`src/rtl/fft8_pkg.sv`:
```
// Shared types and helpers for the 8-point FFT sequencing controller.
package fft8_pkg;

    localparam int N_PTS = 8;
    localparam int LOG2N = 3;

    typedef enum logic [1:0] {
        LOAD    = 2'd0,
        COMPUTE = 2'd1,
        UNLOAD  = 2'd2
    } state_t;

    typedef struct packed {
        logic       vld;
        logic [2:0] top;
        logic [2:0] bot;
    } wb_entry_t;

    function automatic logic [2:0] bitrev3(input logic [2:0] x);
        return {x[0], x[1], x[2]};
    endfunction

endpackage

```
`src/rtl/fft8_seq_ctrl_if.sv`:
```
// Control bundle between the FFT sequencer (master) and the datapath/source/sink (slave).
// Handshakes: a transfer happens on a rising CLK edge where valid and ready are both high;
// valid never waits on ready, and the source holds its payload while valid is high and ready is low.
interface fft8_seq_ctrl_if;

    logic                 in_valid;
    logic                 in_ready;
    logic                 smp_wr_en;
    logic [2:0]           smp_wr_addr;
    logic                 bfly_issue;
    logic [2:0]           rd_addr_top;
    logic [2:0]           rd_addr_bot;
    logic [1:0]           tw_idx;
    logic                 wb_en;
    logic [2:0]           wb_addr_top;
    logic [2:0]           wb_addr_bot;
    logic                 bfly_scale;
    logic                 out_valid;
    logic                 out_ready;
    logic [2:0]           out_addr;
    logic                 busy;
    logic                 frame_done;
    fft8_pkg::state_t     dbg_state;

    modport master (
        input  in_valid, out_ready,
        output in_ready, smp_wr_en, smp_wr_addr, bfly_issue, rd_addr_top, rd_addr_bot,
               tw_idx, wb_en, wb_addr_top, wb_addr_bot, bfly_scale, out_valid, out_addr,
               busy, frame_done, dbg_state
    );

    modport slave (
        output in_valid, out_ready,
        input  in_ready, smp_wr_en, smp_wr_addr, bfly_issue, rd_addr_top, rd_addr_bot,
               tw_idx, wb_en, wb_addr_top, wb_addr_bot, bfly_scale, out_valid, out_addr,
               busy, frame_done, dbg_state
    );

endinterface

```
`src/rtl/fft8_addr_gen.sv`:
```
// Radix-2 DIT butterfly address/twiddle map for 8 points: (stage, butterfly) -> (top, bot, k).
module fft8_addr_gen (
    input  logic [1:0] i_stage,
    input  logic [1:0] i_bfly,
    output logic [2:0] o_top,
    output logic [2:0] o_bot,
    output logic [1:0] o_tw_idx
);

    // Span doubles per stage; the twiddle exponent is the position within the span scaled to W8.
    always_comb begin
        o_top    = '0;
        o_bot    = '0;
        o_tw_idx = '0;
        case (i_stage)
            2'd0: begin
                o_top    = {i_bfly, 1'b0};
                o_bot    = {i_bfly, 1'b1};
                o_tw_idx = 2'd0;
            end
            2'd1: begin
                o_top    = {i_bfly[1], 1'b0, i_bfly[0]};
                o_bot    = {i_bfly[1], 1'b1, i_bfly[0]};
                o_tw_idx = {i_bfly[0], 1'b0};
            end
            2'd2: begin
                o_top    = {1'b0, i_bfly};
                o_bot    = {1'b1, i_bfly};
                o_tw_idx = i_bfly;
            end
            default: begin
                o_top    = '0;
                o_bot    = '0;
                o_tw_idx = '0;
            end
        endcase
    end

endmodule

```
`src/rtl/fft8_seq_ctrl.sv`:
```
// Frame sequencer for the 8-point FFT: bit-reversed load, 12 butterflies, natural-order unload.
// FFT8_SEQ_CTRL_SCALE_EN: assert bfly_scale with every write-back (1/8 per frame); PIPE_LAT legal 1..7.
module fft8_seq_ctrl
    import fft8_pkg::*;
#(
    parameter int PIPE_LAT = 2
) (
    input  logic           CLK,
    input  logic           RST,
    fft8_seq_ctrl_if.master bus
);

    localparam logic [LOG2N-1:0] CNT_LAST = LOG2N'(N_PTS - 1);
    localparam logic [2:0]       GAP_INIT = 3'(PIPE_LAT);

    state_t            r_state;
    state_t            w_state_nxt;
    logic [LOG2N-1:0]  r_load_cnt;
    logic [LOG2N-1:0]  r_unload_cnt;
    logic [1:0]        r_stage;
    logic [1:0]        r_bfly;
    logic [2:0]        r_gap;
    logic              r_drain;
    wb_entry_t         r_pipe [PIPE_LAT];

    logic              w_load_acc;
    logic              w_unload_acc;
    logic              w_issue;
    logic [2:0]        w_top;
    logic [2:0]        w_bot;
    logic [1:0]        w_tw;
    logic [2:0]        w_rd_top;
    logic [2:0]        w_rd_bot;

    fft8_addr_gen u_addr_gen (
        .i_stage  (r_stage),
        .i_bfly   (r_bfly),
        .o_top    (w_top),
        .o_bot    (w_bot),
        .o_tw_idx (w_tw)
    );

    always_ff @(posedge CLK or posedge RST) begin
        if (RST) r_state <= LOAD;
        else     r_state <= w_state_nxt;
    end

    // in_ready is masked by RST so the port reads 0 while reset is held.
    always_comb begin
        w_state_nxt    = r_state;
        w_load_acc     = 1'b0;
        w_unload_acc   = 1'b0;
        w_issue        = 1'b0;
        bus.in_ready   = 1'b0;
        bus.out_valid  = 1'b0;
        bus.frame_done = 1'b0;
        case (r_state)
            LOAD: begin
                bus.in_ready = !RST;
                w_load_acc   = bus.in_valid && !RST;
                if (w_load_acc && r_load_cnt == CNT_LAST) w_state_nxt = COMPUTE;
            end
            COMPUTE: begin
                w_issue = (r_gap == 3'd0) && !r_drain;
                if (r_drain && r_gap == 3'd1) w_state_nxt = UNLOAD;
            end
            UNLOAD: begin
                bus.out_valid = 1'b1;
                w_unload_acc  = bus.out_ready;
                if (w_unload_acc && r_unload_cnt == CNT_LAST) begin
                    bus.frame_done = 1'b1;
                    w_state_nxt    = LOAD;
                end
            end
            default: w_state_nxt = LOAD;
        endcase
    end

    // r_gap idles the issue slot after each stage so the next stage reads written-back data.
    always_ff @(posedge CLK or posedge RST) begin
        if (RST) begin
            r_load_cnt   <= '0;
            r_unload_cnt <= '0;
            r_stage      <= '0;
            r_bfly       <= '0;
            r_gap        <= '0;
            r_drain      <= 1'b0;
        end else begin
            if (w_load_acc)   r_load_cnt   <= r_load_cnt + 1'b1;
            if (w_unload_acc) r_unload_cnt <= r_unload_cnt + 1'b1;
            if (w_issue) begin
                r_bfly <= r_bfly + 1'b1;
                if (r_bfly == 2'd3) begin
                    r_gap <= GAP_INIT;
                    if (r_stage == 2'd2) begin
                        r_drain <= 1'b1;
                        r_stage <= '0;
                    end else begin
                        r_stage <= r_stage + 1'b1;
                    end
                end
            end else if (r_gap != 3'd0) begin
                r_gap <= r_gap - 1'b1;
            end
            if (r_state == COMPUTE && w_state_nxt == UNLOAD) r_drain <= 1'b0;
        end
    end

    assign w_rd_top = w_issue ? w_top : '0;
    assign w_rd_bot = w_issue ? w_bot : '0;

    always_ff @(posedge CLK or posedge RST) begin
        if (RST) begin
            for (int i = 0; i < PIPE_LAT; i++) r_pipe[i] <= '0;
        end else begin
            r_pipe[0] <= '{vld: w_issue, top: w_rd_top, bot: w_rd_bot};
            for (int i = 1; i < PIPE_LAT; i++) r_pipe[i] <= r_pipe[i-1];
        end
    end

    assign bus.smp_wr_en   = w_load_acc;
    assign bus.smp_wr_addr = w_load_acc ? bitrev3(r_load_cnt) : '0;
    assign bus.bfly_issue  = w_issue;
    assign bus.rd_addr_top = w_rd_top;
    assign bus.rd_addr_bot = w_rd_bot;
    assign bus.tw_idx      = w_issue ? w_tw : '0;
    assign bus.wb_en       = r_pipe[PIPE_LAT-1].vld;
    assign bus.wb_addr_top = r_pipe[PIPE_LAT-1].top;
    assign bus.wb_addr_bot = r_pipe[PIPE_LAT-1].bot;
    assign bus.out_addr    = r_unload_cnt;
    assign bus.busy        = (r_state != LOAD) || (r_load_cnt != '0);
    assign bus.dbg_state   = r_state;

`ifdef FFT8_SEQ_CTRL_SCALE_EN
    assign bus.bfly_scale  = r_pipe[PIPE_LAT-1].vld;
`else
    assign bus.bfly_scale  = 1'b0;
`endif

endmodule

```
`src/flat_wrapper.sv`:
```
// flat-port wrapper written by rule: the top's interface ports become plain ports
module fft8_seq_ctrl_flat import fft8_pkg::*;
#(
    parameter int PIPE_LAT = 2
)
  (CLK, RST, bus_in_valid, bus_out_ready, bus_in_ready, bus_smp_wr_en, bus_smp_wr_addr, bus_bfly_issue, bus_rd_addr_top, bus_rd_addr_bot, bus_tw_idx, bus_wb_en, bus_wb_addr_top, bus_wb_addr_bot, bus_bfly_scale, bus_out_valid, bus_out_addr, bus_busy, bus_frame_done, bus_dbg_state);
  fft8_seq_ctrl_if bus_i ();
  input  logic CLK;
  input  logic RST;
  input wire logic [$bits(bus_i.in_valid)-1:0] bus_in_valid;
  input wire logic [$bits(bus_i.out_ready)-1:0] bus_out_ready;
  output wire logic [$bits(bus_i.in_ready)-1:0] bus_in_ready;
  output wire logic [$bits(bus_i.smp_wr_en)-1:0] bus_smp_wr_en;
  output wire logic [$bits(bus_i.smp_wr_addr)-1:0] bus_smp_wr_addr;
  output wire logic [$bits(bus_i.bfly_issue)-1:0] bus_bfly_issue;
  output wire logic [$bits(bus_i.rd_addr_top)-1:0] bus_rd_addr_top;
  output wire logic [$bits(bus_i.rd_addr_bot)-1:0] bus_rd_addr_bot;
  output wire logic [$bits(bus_i.tw_idx)-1:0] bus_tw_idx;
  output wire logic [$bits(bus_i.wb_en)-1:0] bus_wb_en;
  output wire logic [$bits(bus_i.wb_addr_top)-1:0] bus_wb_addr_top;
  output wire logic [$bits(bus_i.wb_addr_bot)-1:0] bus_wb_addr_bot;
  output wire logic [$bits(bus_i.bfly_scale)-1:0] bus_bfly_scale;
  output wire logic [$bits(bus_i.out_valid)-1:0] bus_out_valid;
  output wire logic [$bits(bus_i.out_addr)-1:0] bus_out_addr;
  output wire logic [$bits(bus_i.busy)-1:0] bus_busy;
  output wire logic [$bits(bus_i.frame_done)-1:0] bus_frame_done;
  output wire logic [$bits(bus_i.dbg_state)-1:0] bus_dbg_state;
  assign bus_i.in_valid = bus_in_valid;
  assign bus_i.out_ready = bus_out_ready;
  assign bus_in_ready = bus_i.in_ready;
  assign bus_smp_wr_en = bus_i.smp_wr_en;
  assign bus_smp_wr_addr = bus_i.smp_wr_addr;
  assign bus_bfly_issue = bus_i.bfly_issue;
  assign bus_rd_addr_top = bus_i.rd_addr_top;
  assign bus_rd_addr_bot = bus_i.rd_addr_bot;
  assign bus_tw_idx = bus_i.tw_idx;
  assign bus_wb_en = bus_i.wb_en;
  assign bus_wb_addr_top = bus_i.wb_addr_top;
  assign bus_wb_addr_bot = bus_i.wb_addr_bot;
  assign bus_bfly_scale = bus_i.bfly_scale;
  assign bus_out_valid = bus_i.out_valid;
  assign bus_out_addr = bus_i.out_addr;
  assign bus_busy = bus_i.busy;
  assign bus_frame_done = bus_i.frame_done;
  assign bus_dbg_state = bus_i.dbg_state;
  fft8_seq_ctrl #(.PIPE_LAT(PIPE_LAT)) u_core (.CLK(CLK), .RST(RST), .bus(bus_i));
endmodule
```
`config.mk`:
```
export PLATFORM = asap7
export DESIGN_NAME = fft8_seq_ctrl_flat
export DESIGN_NICKNAME = d
export VERILOG_FILES = /design/src/rtl/fft8_pkg.sv /design/src/rtl/fft8_seq_ctrl_if.sv /design/src/rtl/fft8_addr_gen.sv /design/src/rtl/fft8_seq_ctrl.sv /design/src/flat_wrapper.sv
export SDC_FILE = /design/constraint.sdc
export NUM_CORES = 1
export LEC_CHECK = 0
export ABC_AREA = 1
export BUFFER_PORTS_ARGS = -buffer_cell BUFx2_ASAP7_75t_R
export CORE_UTILIZATION = 57
export CORNER = BC
export CTS_BUF_LIST = BUFx4_ASAP7_75t_R
export DETAILED_ROUTE_END_ITERATION = 8
export PLACE_DENSITY = 0.9
export SYNTH_ARGS = -nofsm -noshare
export SYNTH_HDL_FRONTEND = slang
export SYNTH_HIERARCHICAL = 1
export SYNTH_MINIMUM_KEEP_SIZE = 0
export SYNTH_SLANG_ARGS = --single-unit
export TNS_END_PERCENT = 30
```
`constraint.sdc`:
```
# times in ps, capacitances in fF
create_clock -name CLK -period 190 [get_ports CLK]
set_input_delay 28.5 -clock CLK [delete_from_list [all_inputs] [get_ports CLK]]
set_output_delay 28.5 -clock CLK [all_outputs]
set_load 2 [all_outputs]
```
==> results of run 1 <==
-- worst max path at each step --
stage / start / to / slack [ps]
finish: u_core/bus.dbg_state[0]$_DFF_PP0_ / bus_busy / -15
global route: u_core/bus.dbg_state[0]$_DFF_PP0_ / bus_busy / -19
CTS: u_core/bus.dbg_state[0]$_DFF_PP0_ / bus_rd_addr_top[2] / -13
floorplan: u_core/r_stage[1]$_DFFE_PP0P_ / bus_rd_addr_bot[2] / 26
global placement: u_core/r_stage[1]$_DFFE_PP0P_ / bus_rd_addr_bot[2] / 16
detailed placement: u_core/r_stage[1]$_DFFE_PP0P_ / bus_rd_addr_bot[2] / 15
-- Yosys cell counts --
cell / number
INVx2: 3
XNOR2x2: 1
AOI21x1: 3
OAI21x1: 8
BUFx2: 7
NAND2x1: 14
BUFx6f: 4
AND3x1: 2
DFFASRHQNx1: 30
AND2x2: 17
NAND2x2: 3
INVx1: 30
TIELOx1: 1
INVx3: 1
TIEHIx1: 1
AND2x4: 1
AO21x1: 3
NAND3x1: 3
OR5x1: 1
AND4x1: 1
NOR2x2: 1
INVx4: 2
AO21x2: 1
XOR2x2: 7
XOR2x1: 1
MAJx2: 1
NAND3x2: 3
NOR2x1: 10
-- state kept, by name, indices dropped and copies added, names as in the netlist, 2 cells and up --
name / cells
u_core/r_pipe: 7
u_core/bus.out_addr: 3
u_core/bus.wb_addr_bot: 3
u_core/bus.wb_addr_top: 3
u_core/r_gap: 3
u_core/r_load_cnt: 3
u_core/bus.dbg_state: 2
u_core/r_bfly: 2
u_core/r_stage: 2
-- layer usage --
| metal | global-route usage (%) | up-vias | part of all wire (%) |
|---|---|---|---|
| M1 | - | 581 | - |
| M2 | 13.3 | 759 | 30 |
| M3 | 16.4 | 76 | 54 |
| M4 | 2.94 | 29 | 9.1 |
| M5 | 4.10 | 0 | 6.5 |
| M6 | 0 | 0 | 0 |
| M7 | 0 | - | 0 |
-- repair_timing --
action / in CTS / in global routing
setup buffers: 9 / 4
cloned: 1 / 0
endpoints found under the hold margin: 0 / 0
hold buffers: 0 / 0
endpoints found under the setup margin: 15 / 14
gates resized for setup: 10 / 7
pin swaps: 10 / 2
-- cells by family (layout without fill, tap and decap cells) --
family	count (synthesis)	count (layout)
simple gates	56	57
buf+inv	47	96
compound gates	15	15
other cells	2	31
xor+xnor	9	9
flops	30	30
fa+ha+maj	1	1
-- cell type report --
class                   count  area share (%)
clock buffers               5            1.68
clock inverters             2           0.383
inverters                  36            5.94
multi-input cells          82            31.5
flip-flops and latches     30            37.3
well taps                  46            4.40
tie cells                  31            4.45
repair buffers             53            14.3
-- worst register-to-register path, stage delays in order, from the launching register on --
cell         delay [ps]
DFFASRHQNx1          56
INVx4                11
NAND3x2              16
NOR2x2               15
BUFx3                16
BUFx3                18
XOR2x2               26
-- layout by cell type, fill, tap and decap left out --
| cell | count |
|---|---|
| DFFASRHQNx1 | 30 |
| TIEHIx1 | 30 |
| BUFx3 | 28 |
| INVx1 | 26 |
| BUFx2 | 24 |
| AND2x2 | 17 |
| NAND2x1 | 14 |
| NOR2x1 | 10 |
| INVx2 | 8 |
| OAI21x1 | 8 |
| XOR2x2 | 7 |
| BUFx4 | 5 |
| NAND3x2 | 4 |
| NAND2x2 | 3 |
| AO21x1 | 3 |
| AOI21x1 | 3 |
| NOR2x2 | 2 |
| INVx4 | 2 |
| NAND3x1 | 2 |
| INVx3 | 2 |
| AND4x2 | 1 |
| XOR2x1 | 1 |
| XNOR2x2 | 1 |
| AND3x2 | 1 |
| AND3x1 | 1 |
| OR5x1 | 1 |
| TIELOx1 | 1 |
| MAJx2 | 1 |
| AND2x4 | 1 |
| AO21x2 | 1 |
| BUFx6f | 1 |
-- power breakdown --
group | switching (mW) | total (mW) | leakage, nW | internal, mW
logic | 0.290 | 0.548 | 13.2 | 0.258
registers | 0.0572 | 0.338 | 3.18 | 0.281
clock network | 0.0799 | 0.146 | 0.446 | 0.0662
-- through the flow --
stage | power [mW] | instances
2_1_floorplan | 0.762 | 189
3_3_place_gp | 0.828 | 264
3_5_place_dp | 0.837 | 264
4_1_cts | 1.03 | 281
5_1_grt | 1.07 | 285
6_report | 1.03 | 285
==> flow_metrics.env, run 1 <==
export IMPL_drive_gt1_share_pct=45.6
export IMPL_grt_max_degree=31
export IMPL_drt_first_pass_iters=2
export IMPL_nFillCells=182
export IMPL_hold_viol=0
export IMPL_crit_chain="INVx4 > BUFx3 > OR5x1 > BUFx2"
export IMPL_diodes=0
export IMPL_drc=0
export IMPL_initial_utilization_pct=59.6
export IMPL_synth_compound_area_share_pct=6.98
export IMPL_area_delta_synth_final_pct=29.1
export IMPL_cts_buffers=5
export IMPL_cp_start_kind="register"
export IMPL_gp_congestion=0.478
export IMPL_wl_um=386
export IMPL_path_clk_slew_ps=14
export IMPL_synth_area_um2=23.6
export IMPL_ir_drop_mv=8.56
export IMPL_multi_input_area_um2=9.61
export IMPL_final_util_pct=77.0
export IMPL_wl_m4_um=35
export IMPL_io_buffers=32
export IMPL_setup_viol=13
export IMPL_rsz0062_at_grt="yes"
export IMPL_fmax_mhz=4890
export IMPL_cp_num_cells=4
export IMPL_leakage_nw=16.8
export IMPL_chipHeight_um=8.43
export IMPL_grt_pass1_vias=1455
export IMPL_path_buf_inv=3
export IMPL_m3_length_um=210
export IMPL_hp_start="bus_out_ready"
export IMPL_clock_skew_ps=2.41
export IMPL_hp_class="in -> reg"
export IMPL_reg2reg_depth=6
export IMPL_cts_tree="done"
export IMPL_power_density_mw_per_mm2=33900
export IMPL_r2r_end="u_core/r_bfly[0]$_DFFE_PP0P_"
export IMPL_ys_top_cells_by_area="DFFASRHQNx1 48%, AND2x2 6.3%, INVx1 5.6%, NAND2x1 5.2%, XOR2x2 4.8%"
export IMPL_grt_usage_pct=7.51
export IMPL_r2r_start="u_core/bus.dbg_state[0]$_DFF_PP0_"
export IMPL_io_pins=34
export IMPL_regArea_um2=11.4
export IMPL_criticalPathCategory="reg -> out"
export IMPL_final_nets=243
export IMPL_whs_endpoint="u_core/bus.dbg_state[1]$_DFF_PP0_"
export IMPL_violations="negative setup slack"
export IMPL_clk_latency_ps=41
export IMPL_slew_headroom_pct=79.0
export IMPL_dp_slack_ps=14.7
export IMPL_drv_cap=0
export IMPL_slowest_delay_ps=56
export IMPL_synth_distinct_cells=28
export IMPL_clockRootBuffer="BUFx4"
export IMPL_postPlaceCellArea_um2=28.1
export IMPL_routedWlPerCell_um=1.35
export IMPL_clock_sinks=30
export IMPL_antenna_left=0
export IMPL_cpLargestDelayFamily="flip-flops"
export IMPL_die_area_um2=71.1
export IMPL_grt_ovfl_total=0
export IMPL_grt_pass1_wl_um=642
export IMPL_drv_slew=0
export IMPL_core_um2=39.6
export IMPL_row_count=23
export IMPL_synth_top_area_share_pct=48.2
export IMPL_final_cell_area_um2=30.5
export IMPL_whs_path_depth=3
export IMPL_ys_seq_area_share_pct=48.2
export IMPL_tightest_slew_ps=67.2
export IMPL_dpl_hpwl_um=272
export IMPL_ys_ff_latch=30
export IMPL_netlist_instances=160
export IMPL_synth_area_per_cell_um2=0.147
export IMPL_crit_fanout=4
export IMPL_hold_slack_ps=8.65
export IMPL_via_count=1445
export IMPL_yosysTopAreaCell="DFFASRHQNx1"
export IMPL_worstPathRequired_ps=162
export IMPL_synth_simple_area_share_pct=25.7
export IMPL_r2r_slack_ps=20
export IMPL_post_route_period_util_pct=108
export IMPL_m2_length_um=115
export IMPL_drtIter0Drc=18
export IMPL_htree_num_levels=2
export IMPL_endpoint_kind="output pin"
export IMPL_synth_xor_area_share_pct=6.18
export IMPL_synth_comb_area_leader="simple AND/OR/NAND/NOR gates"
export IMPL_status="finished, violations left"
export IMPL_synth_fa_ha_area_share_pct=0.556
export IMPL_layout_min_cycle_time_ps=205
export IMPL_slowest_stage="DFFASRHQNx1"
export IMPL_clockBufferDepth=2
export IMPL_yosysWarnings=34
export IMPL_cp_arrival_ps=176
export IMPL_worst_slack_ps=-14.7
export IMPL_die_w_um=8.43
export IMPL_fin_tns_setup_ps=-119
export IMPL_via_per_inst=5.07
Note: power is estimated with default switching activity, not from simulation.
==> run 2, diff against run 1 <==
--- a/config.mk
+++ b/config.mk
@@ -7,11 +7,11 @@
 export LEC_CHECK = 0
 export ABC_AREA = 1
 export BUFFER_PORTS_ARGS = -buffer_cell BUFx2_ASAP7_75t_R
-export CORE_UTILIZATION = 57
+export CORE_UTILIZATION = 35
 export CORNER = BC
 export CTS_BUF_LIST = BUFx4_ASAP7_75t_R
 export DETAILED_ROUTE_END_ITERATION = 8
-export PLACE_DENSITY = 0.9
+export PLACE_DENSITY = 0.64
 export SYNTH_ARGS = -nofsm -noshare
 export SYNTH_HDL_FRONTEND = slang
 export SYNTH_HIERARCHICAL = 1
==> run 2 against run 1 <==
The run still ends with negative setup slack unresolved. First-iteration DRC count decreased by 39%. Sequential share of layout area decreased by 1.3 points. Count of clock-buffer cells in the layout unchanged. Critical path depth increased by 1. Non-clock buffer count increased by 3. Register-to-register slack got worse by 13 ps. Sequential power about the same. Hold slack got worse by 0.51 ps. Via count increased by 3.3%. Fmax increased by 0.75%. Flip-flop and latch count unchanged.
==> flow_metrics.env, run 2 (synthesis gave the netlist of run 1 again) <==
export IMPL_leakage_nw=17.6
export IMPL_cp_start_kind="register"
export IMPL_clk_latency_ps=40
export IMPL_wl_um=384
export IMPL_diodes=0
export IMPL_core_um2=66.0
export IMPL_worstPathRequired_ps=162
export IMPL_criticalPathCategory="reg -> out"
export IMPL_io_buffers=32
export IMPL_initial_utilization_pct=35.7
export IMPL_endpoint_kind="output pin"
export IMPL_gp_congestion=0.506
export IMPL_fmax_mhz=4920
export IMPL_grt_pass1_vias=1464
export IMPL_hold_slack_ps=8.14
export IMPL_worst_slack_ps=-13.2
export IMPL_violations="negative setup slack"
export IMPL_via_per_inst=4.93
export IMPL_clockBufferDepth=2
export IMPL_grt_ovfl_total=0
export IMPL_cts_buffers=5
export IMPL_crit_fanout=5
export IMPL_r2r_slack_ps=7
export IMPL_dp_cells=278
export IMPL_drtIter0Drc=11
export IMPL_row_count=30
export IMPL_die_w_um=10.2
export IMPL_path_clk_slew_ps=15
export IMPL_status="finished, violations left"
export IMPL_routedWlPerCell_um=1.27
export IMPL_drt_first_pass_iters=3
export IMPL_via_count=1493
export IMPL_htree_num_levels=2
export IMPL_hold_viol=0
export IMPL_hp_class="in -> reg"
export IMPL_largest_reg_flops=7
export IMPL_grt_pass1_wl_um=629
export IMPL_grt_max_degree=31
export IMPL_clock_skew_ps=1.93
export IMPL_dpl_hpwl_um=276
export IMPL_max_flop_register="u_core/r_pipe"
export IMPL_post_route_period_util_pct=107
export IMPL_power_mw=1.06
export IMPL_clock_sinks=30
export IMPL_grt_usage_pct=4.85
export IMPL_antenna_left=0
export IMPL_drive_gt1_share_pct=46.9
export IMPL_final_nets=246
export IMPL_setup_viol=11
export IMPL_area_delta_synth_final_pct=33.7
export IMPL_layout_min_cycle_time_ps=203
export IMPL_ir_drop_mv=6.86
export IMPL_power_density_mw_per_mm2=33500
export IMPL_cts_tree="done"
export IMPL_drc=0
export IMPL_final_cell_area_um2=31.5
export IMPL_final_common_cell="BUFx3"
export IMPL_die_area_um2=104
export IMPL_io_pins=34
export IMPL_rsz0062_at_grt="yes"
export IMPL_clockRootBuffer="BUFx4"
export IMPL_postPlaceCellArea_um2=28.5
export IMPL_cp_arrival_ps=175
export IMPL_slew_headroom_pct=77.8
export IMPL_drv_cap=0
export IMPL_final_cell_mix="34 x BUFx3, 30 x DFFASRHQNx1, 30 x TIEHIx1, 26 x INVx1, 20 x BUFx2"
export IMPL_chipHeight_um=10.2
export IMPL_tightest_slew_ps=71.1
export IMPL_final_cell_count_no_fill=303
export IMPL_drv_slew=0
==> run 2: changes by cell type in the layout (fill, tap and decap cells not counted) <==
| cell | before | now |
|---|---|---|
| BUFx3 | 28 | 34 |
| INVx3 | 2 | 3 |
| NAND2x1 | 14 | 13 |
| AND3x2 | 1 | 0 |
| AND2x4 | 1 | 2 |
| AND3x4 | 0 | 1 |
| BUFx2 | 24 | 20 |
| AND2x2 | 17 | 16 |
| NAND2x2 | 3 | 4 |
| BUFx6f | 1 | 2 |
==> run 2: timing repair <==
item / 4_1_cts / 5_1_grt
pin swaps: 4 / 7
hold buffers: 0 / 0
gates cloned: 0 / 1
endpoints found under the hold margin: 0 / 0
endpoints found under the setup margin: 15 / 17
gates resized for setup: 24 / 2
setup buffers: 11 / 5
==> run 2: area by class of cell <==
| class | instances | area, um2 |
|---|---|---|
| Fill cell | 355 | 34.5 |
| Sequential cell | 30 | 11.4 |
| Multi-Input combinational cell | 82 | 9.83 |
| Timing Repair Buffer | 56 | 4.72 |
| Inverter | 36 | 1.81 |
| Tap cell | 60 | 1.75 |
| Tie cell | 31 | 1.36 |
| Clock buffer | 5 | 0.510 |
| Clock inverter | 3 | 0.190 |
==> run 2: power by group <==
| part | switching, mW | internal [mW] |
|---|---|---|
| Combinational | 0.290 | 0.269 |
| Clock | 0.0883 | 0.0690 |
| Sequential | 0.0581 | 0.281 |
==> run 2: metal layers <==
metal	GRT usage (%)	vias to the layer above	wire, um
M7	0	-	0
M6	0	0	0
M5	2.59	0	26
M4	1.84	30	24
M3	9.92	66	199
M2	9.45	809	133
M1	-	588	-
==> run 2: worst max-delay path: stages (launching register included) <==
cell         delay, ps
DFFASRHQNx1         52
INVx4               12
NAND3x2             19
NOR2x2              14
AND2x2              20
BUFx2               15
==> run 2: per-stage QoR <==
step	setup TNS (ps)	utilization, %	setup slack, ps
2_1_floorplan	0	-	25.7
3_3_place_gp	0	43.2	14.7
3_5_place_dp	0	43.2	13.4
4_1_cts	-169	46.8	-16.1
5_1_grt	-184	47.7	-18.1
6_report	-124	47.7	-13.2
==> run 2: path summary, 6_finish.rpt <==
| kind | cells past startpoint | end | startpoint |
|---|---|---|---|
| worst max-delay path | 5 | bus_rd_addr_bot[0] | u_core/bus.dbg_state[0]$_DFF_PP0_ |
| worst min-delay path | 3 | u_core/bus.dbg_state[1]$_DFF_PP0_ | bus_out_ready |
| worst max register to register | 7 | u_core/r_bfly[0]$_DFFE_PP0P_ | u_core/bus.dbg_state[0]$_DFF_PP0_ |
| worst min register to register | 1 | u_core/bus.wb_en$_DFF_PP0_ | u_core/r_pipe[13]$_DFF_PP0_ |
| max in group asynchronous | 3 | u_core/bus.wb_addr_top[2]$_DFF_PP0_ | RST |
| min in group asynchronous | 3 | u_core/bus.wb_en$_DFF_PP0_ | RST |
==> run 3, diff against run 2 <==
--- a/config.mk
+++ b/config.mk
@@ -11,7 +11,6 @@
 export CORNER = BC
 export CTS_BUF_LIST = BUFx4_ASAP7_75t_R
 export DETAILED_ROUTE_END_ITERATION = 8
-export PLACE_DENSITY = 0.64
 export SYNTH_ARGS = -nofsm -noshare
 export SYNTH_HDL_FRONTEND = slang
 export SYNTH_HIERARCHICAL = 1
==> run 3 against run 2 <==
The flow still finishes with violations (negative setup slack). Critical path depth grew 1. Count of clock-buffer cells in the layout is the same. Core utilization shrank 1.7 points. Clock power is essentially flat. Routed wire length shrank 10%. Total power shrank 4.4%. Non-clock buffer count shrank 9. Largest cell class unchanged.
==> flow_metrics.env, run 3 (synthesis gave the netlist of run 1 again) <==
export IMPL_hold_slack_ps=7.48
export IMPL_clockPowerShare_pct=15.7
export IMPL_final_util_pct=46.0
export IMPL_crit_start="u_core/r_stage[0]$_DFFE_PP0P_"
export IMPL_cp_arrival_ps=179
export IMPL_slew_headroom_pct=79.2
export IMPL_clockBufferDepth=2
export IMPL_antenna_left=0
export IMPL_violations="negative setup slack"
export IMPL_setup_viol=13
export IMPL_initial_utilization_pct=35.7
export IMPL_largest_reg_flops=7
export IMPL_tightest_slew_ps=66.5
export IMPL_worstPathRequired_ps=162
export IMPL_clk_latency_ps=41
export IMPL_crit_fanout=4
export IMPL_chipHeight_um=10.2
export IMPL_switching_share_pct=41.3
export IMPL_drt_first_pass_iters=3
export IMPL_r2r_end="u_core/r_bfly[0]$_DFFE_PP0P_"
export IMPL_htree_num_levels=2
export IMPL_crit_path_end="bus_rd_addr_bot[1]"
export IMPL_leakage_nw=16.4
export IMPL_grt_usage_pct=4.59
export IMPL_comb_power_share_pct=50.7
export IMPL_power_mw=1.01
export IMPL_gp_congestion=0.501
export IMPL_layout_min_cycle_time_ps=207
export IMPL_clock_sinks=30
export IMPL_row_count=30
export IMPL_grt_pass1_vias=1374
export IMPL_r2r_slack_ps=32
export IMPL_fin_tns_setup_ps=-159
export IMPL_diodes=0
export IMPL_drv_cap=0
export IMPL_post_route_period_util_pct=109
export IMPL_drv_slew=0
export IMPL_routedWlPerCell_um=1.18
export IMPL_clock_skew_ps=2.72
export IMPL_drc=0
export IMPL_die_area_um2=104
export IMPL_cts_buffers=5
export IMPL_hp_class="in -> reg"
export IMPL_final_nets=236
export IMPL_ir_drop_mv=4.98
export IMPL_criticalPathCategory="reg -> out"
export IMPL_grt_max_degree=31
export IMPL_final_cell_count_no_fill=293
export IMPL_cts_tree="done"
export IMPL_r2r_start="u_core/bus.dbg_state[0]$_DFF_PP0_"
export IMPL_p_int_mw=0.592
export IMPL_reg2reg_depth=5
export IMPL_hold_viol=0
export IMPL_core_um2=66.0
export IMPL_pwr_share_seq_pct=33.6
export IMPL_path_clk_slew_ps=17
export IMPL_clockRootBuffer="BUFx4"
export IMPL_fmax_mhz=4830
export IMPL_drive_gt1_share_pct=44.6
export IMPL_final_cell_mix="30 x DFFASRHQNx1, 30 x TIEHIx1, 26 x INVx1, 24 x BUFx3, 22 x BUFx2"
export IMPL_wl_um=345
export IMPL_die_w_um=10.2
export IMPL_ctsHoldBuffers=0
export IMPL_via_per_inst=4.74
export IMPL_via_count=1390
export IMPL_wl_m4_um=25
export IMPL_dp_cells=278
export IMPL_endpoint_kind="output pin"
export IMPL_m2_length_um=132
export IMPL_rsz0062_at_grt="yes"
export IMPL_drtIter0Drc=16
export IMPL_worst_slack_ps=-17.1
export IMPL_area_delta_synth_final_pct=28.8
export IMPL_io_buffers=32
export IMPL_grt_pass1_wl_um=589
export IMPL_status="finished, violations left"
export IMPL_cp_start_kind="register"
export IMPL_switchingPower_mw=0.417
export IMPL_m3_length_um=163
export IMPL_dpl_hpwl_um=266
export IMPL_max_flop_register="u_core/r_pipe"
export IMPL_io_pins=34
export IMPL_power_density_mw_per_mm2=33200
export IMPL_grt_ovfl_total=0
## run 3: worst min-delay path by stage
| stage | startpoint | endpoint | depth (start not counted) |
|---|---|---|---|
| after floorplan | u_core/r_pipe[7]$_DFF_PP0_ | u_core/bus.wb_addr_bot[0]$_DFF_PP0_ | 1 |
| after global placement | u_core/r_pipe[7]$_DFF_PP0_ | u_core/bus.wb_addr_bot[0]$_DFF_PP0_ | 1 |
| after detailed placement | u_core/r_pipe[8]$_DFF_PP0_ | u_core/bus.wb_addr_bot[1]$_DFF_PP0_ | 1 |
| after CTS | bus_out_ready | u_core/bus.dbg_state[1]$_DFF_PP0_ | 3 |
| after global routing | bus_out_ready | u_core/bus.dbg_state[1]$_DFF_PP0_ | 3 |
| final | bus_out_ready | u_core/bus.dbg_state[1]$_DFF_PP0_ | 3 |
## run 3: worst max-delay path: stages (launching register included)
cell	delay, ps
DFFASRHQNx1	50
INVx2	15
INVx3	14
NAND3x2	12
NAND3x1	13
AND2x2	18
BUFx3	13
## run 3: per-layer routing
layer  GRT usage [%]  part of all wire [%]
M7                 0                     0
M6                 0                     0
M5              2.63                   6.7
M4              2.16                   7.2
M3              8.04                    47
M2              9.99                    38
## run 3: power by group through the flow
stage / clock network [mW] / logic (mW) / registers (mW)
after floorplan: 0 / 0.424 / 0.338
after global placement: 0 / 0.487 / 0.347
after detailed placement: 0 / 0.489 / 0.347
after CTS: 0.163 / 0.500 / 0.339
after global routing: 0.170 / 0.540 / 0.343
final: 0.158 / 0.512 / 0.339
## run 3: layout make-up
| class | instances | area (um2) |
|---|---|---|
| Fill cell | 368 | 35.7 |
| Sequential cell | 30 | 11.4 |
| Multi-Input combinational cell | 81 | 9.52 |
| Timing Repair Buffer | 47 | 3.85 |
| Inverter | 36 | 1.82 |
| Tap cell | 60 | 1.75 |
| Tie cell | 31 | 1.36 |
| Clock buffer | 5 | 0.510 |
| Clock inverter | 3 | 0.204 |
## run 3: through the flow
step                      area, um2  worst slack (ps)
final                          30.4             -17.1
after floorplan                24.9              25.7
after detailed placement       28.5              13.8
after global placement         28.5              15.0
after global routing           30.4             -24.3
after CTS                      29.5             -23.4
## run 3: repair_timing
| action | 4_1_cts | 5_1_grt |
|---|---|---|
| pin swaps | 1 | 2 |
| resized for setup | 7 | 13 |
| setup endpoints to repair | 15 | 14 |
| setup buffers | 1 | 6 |
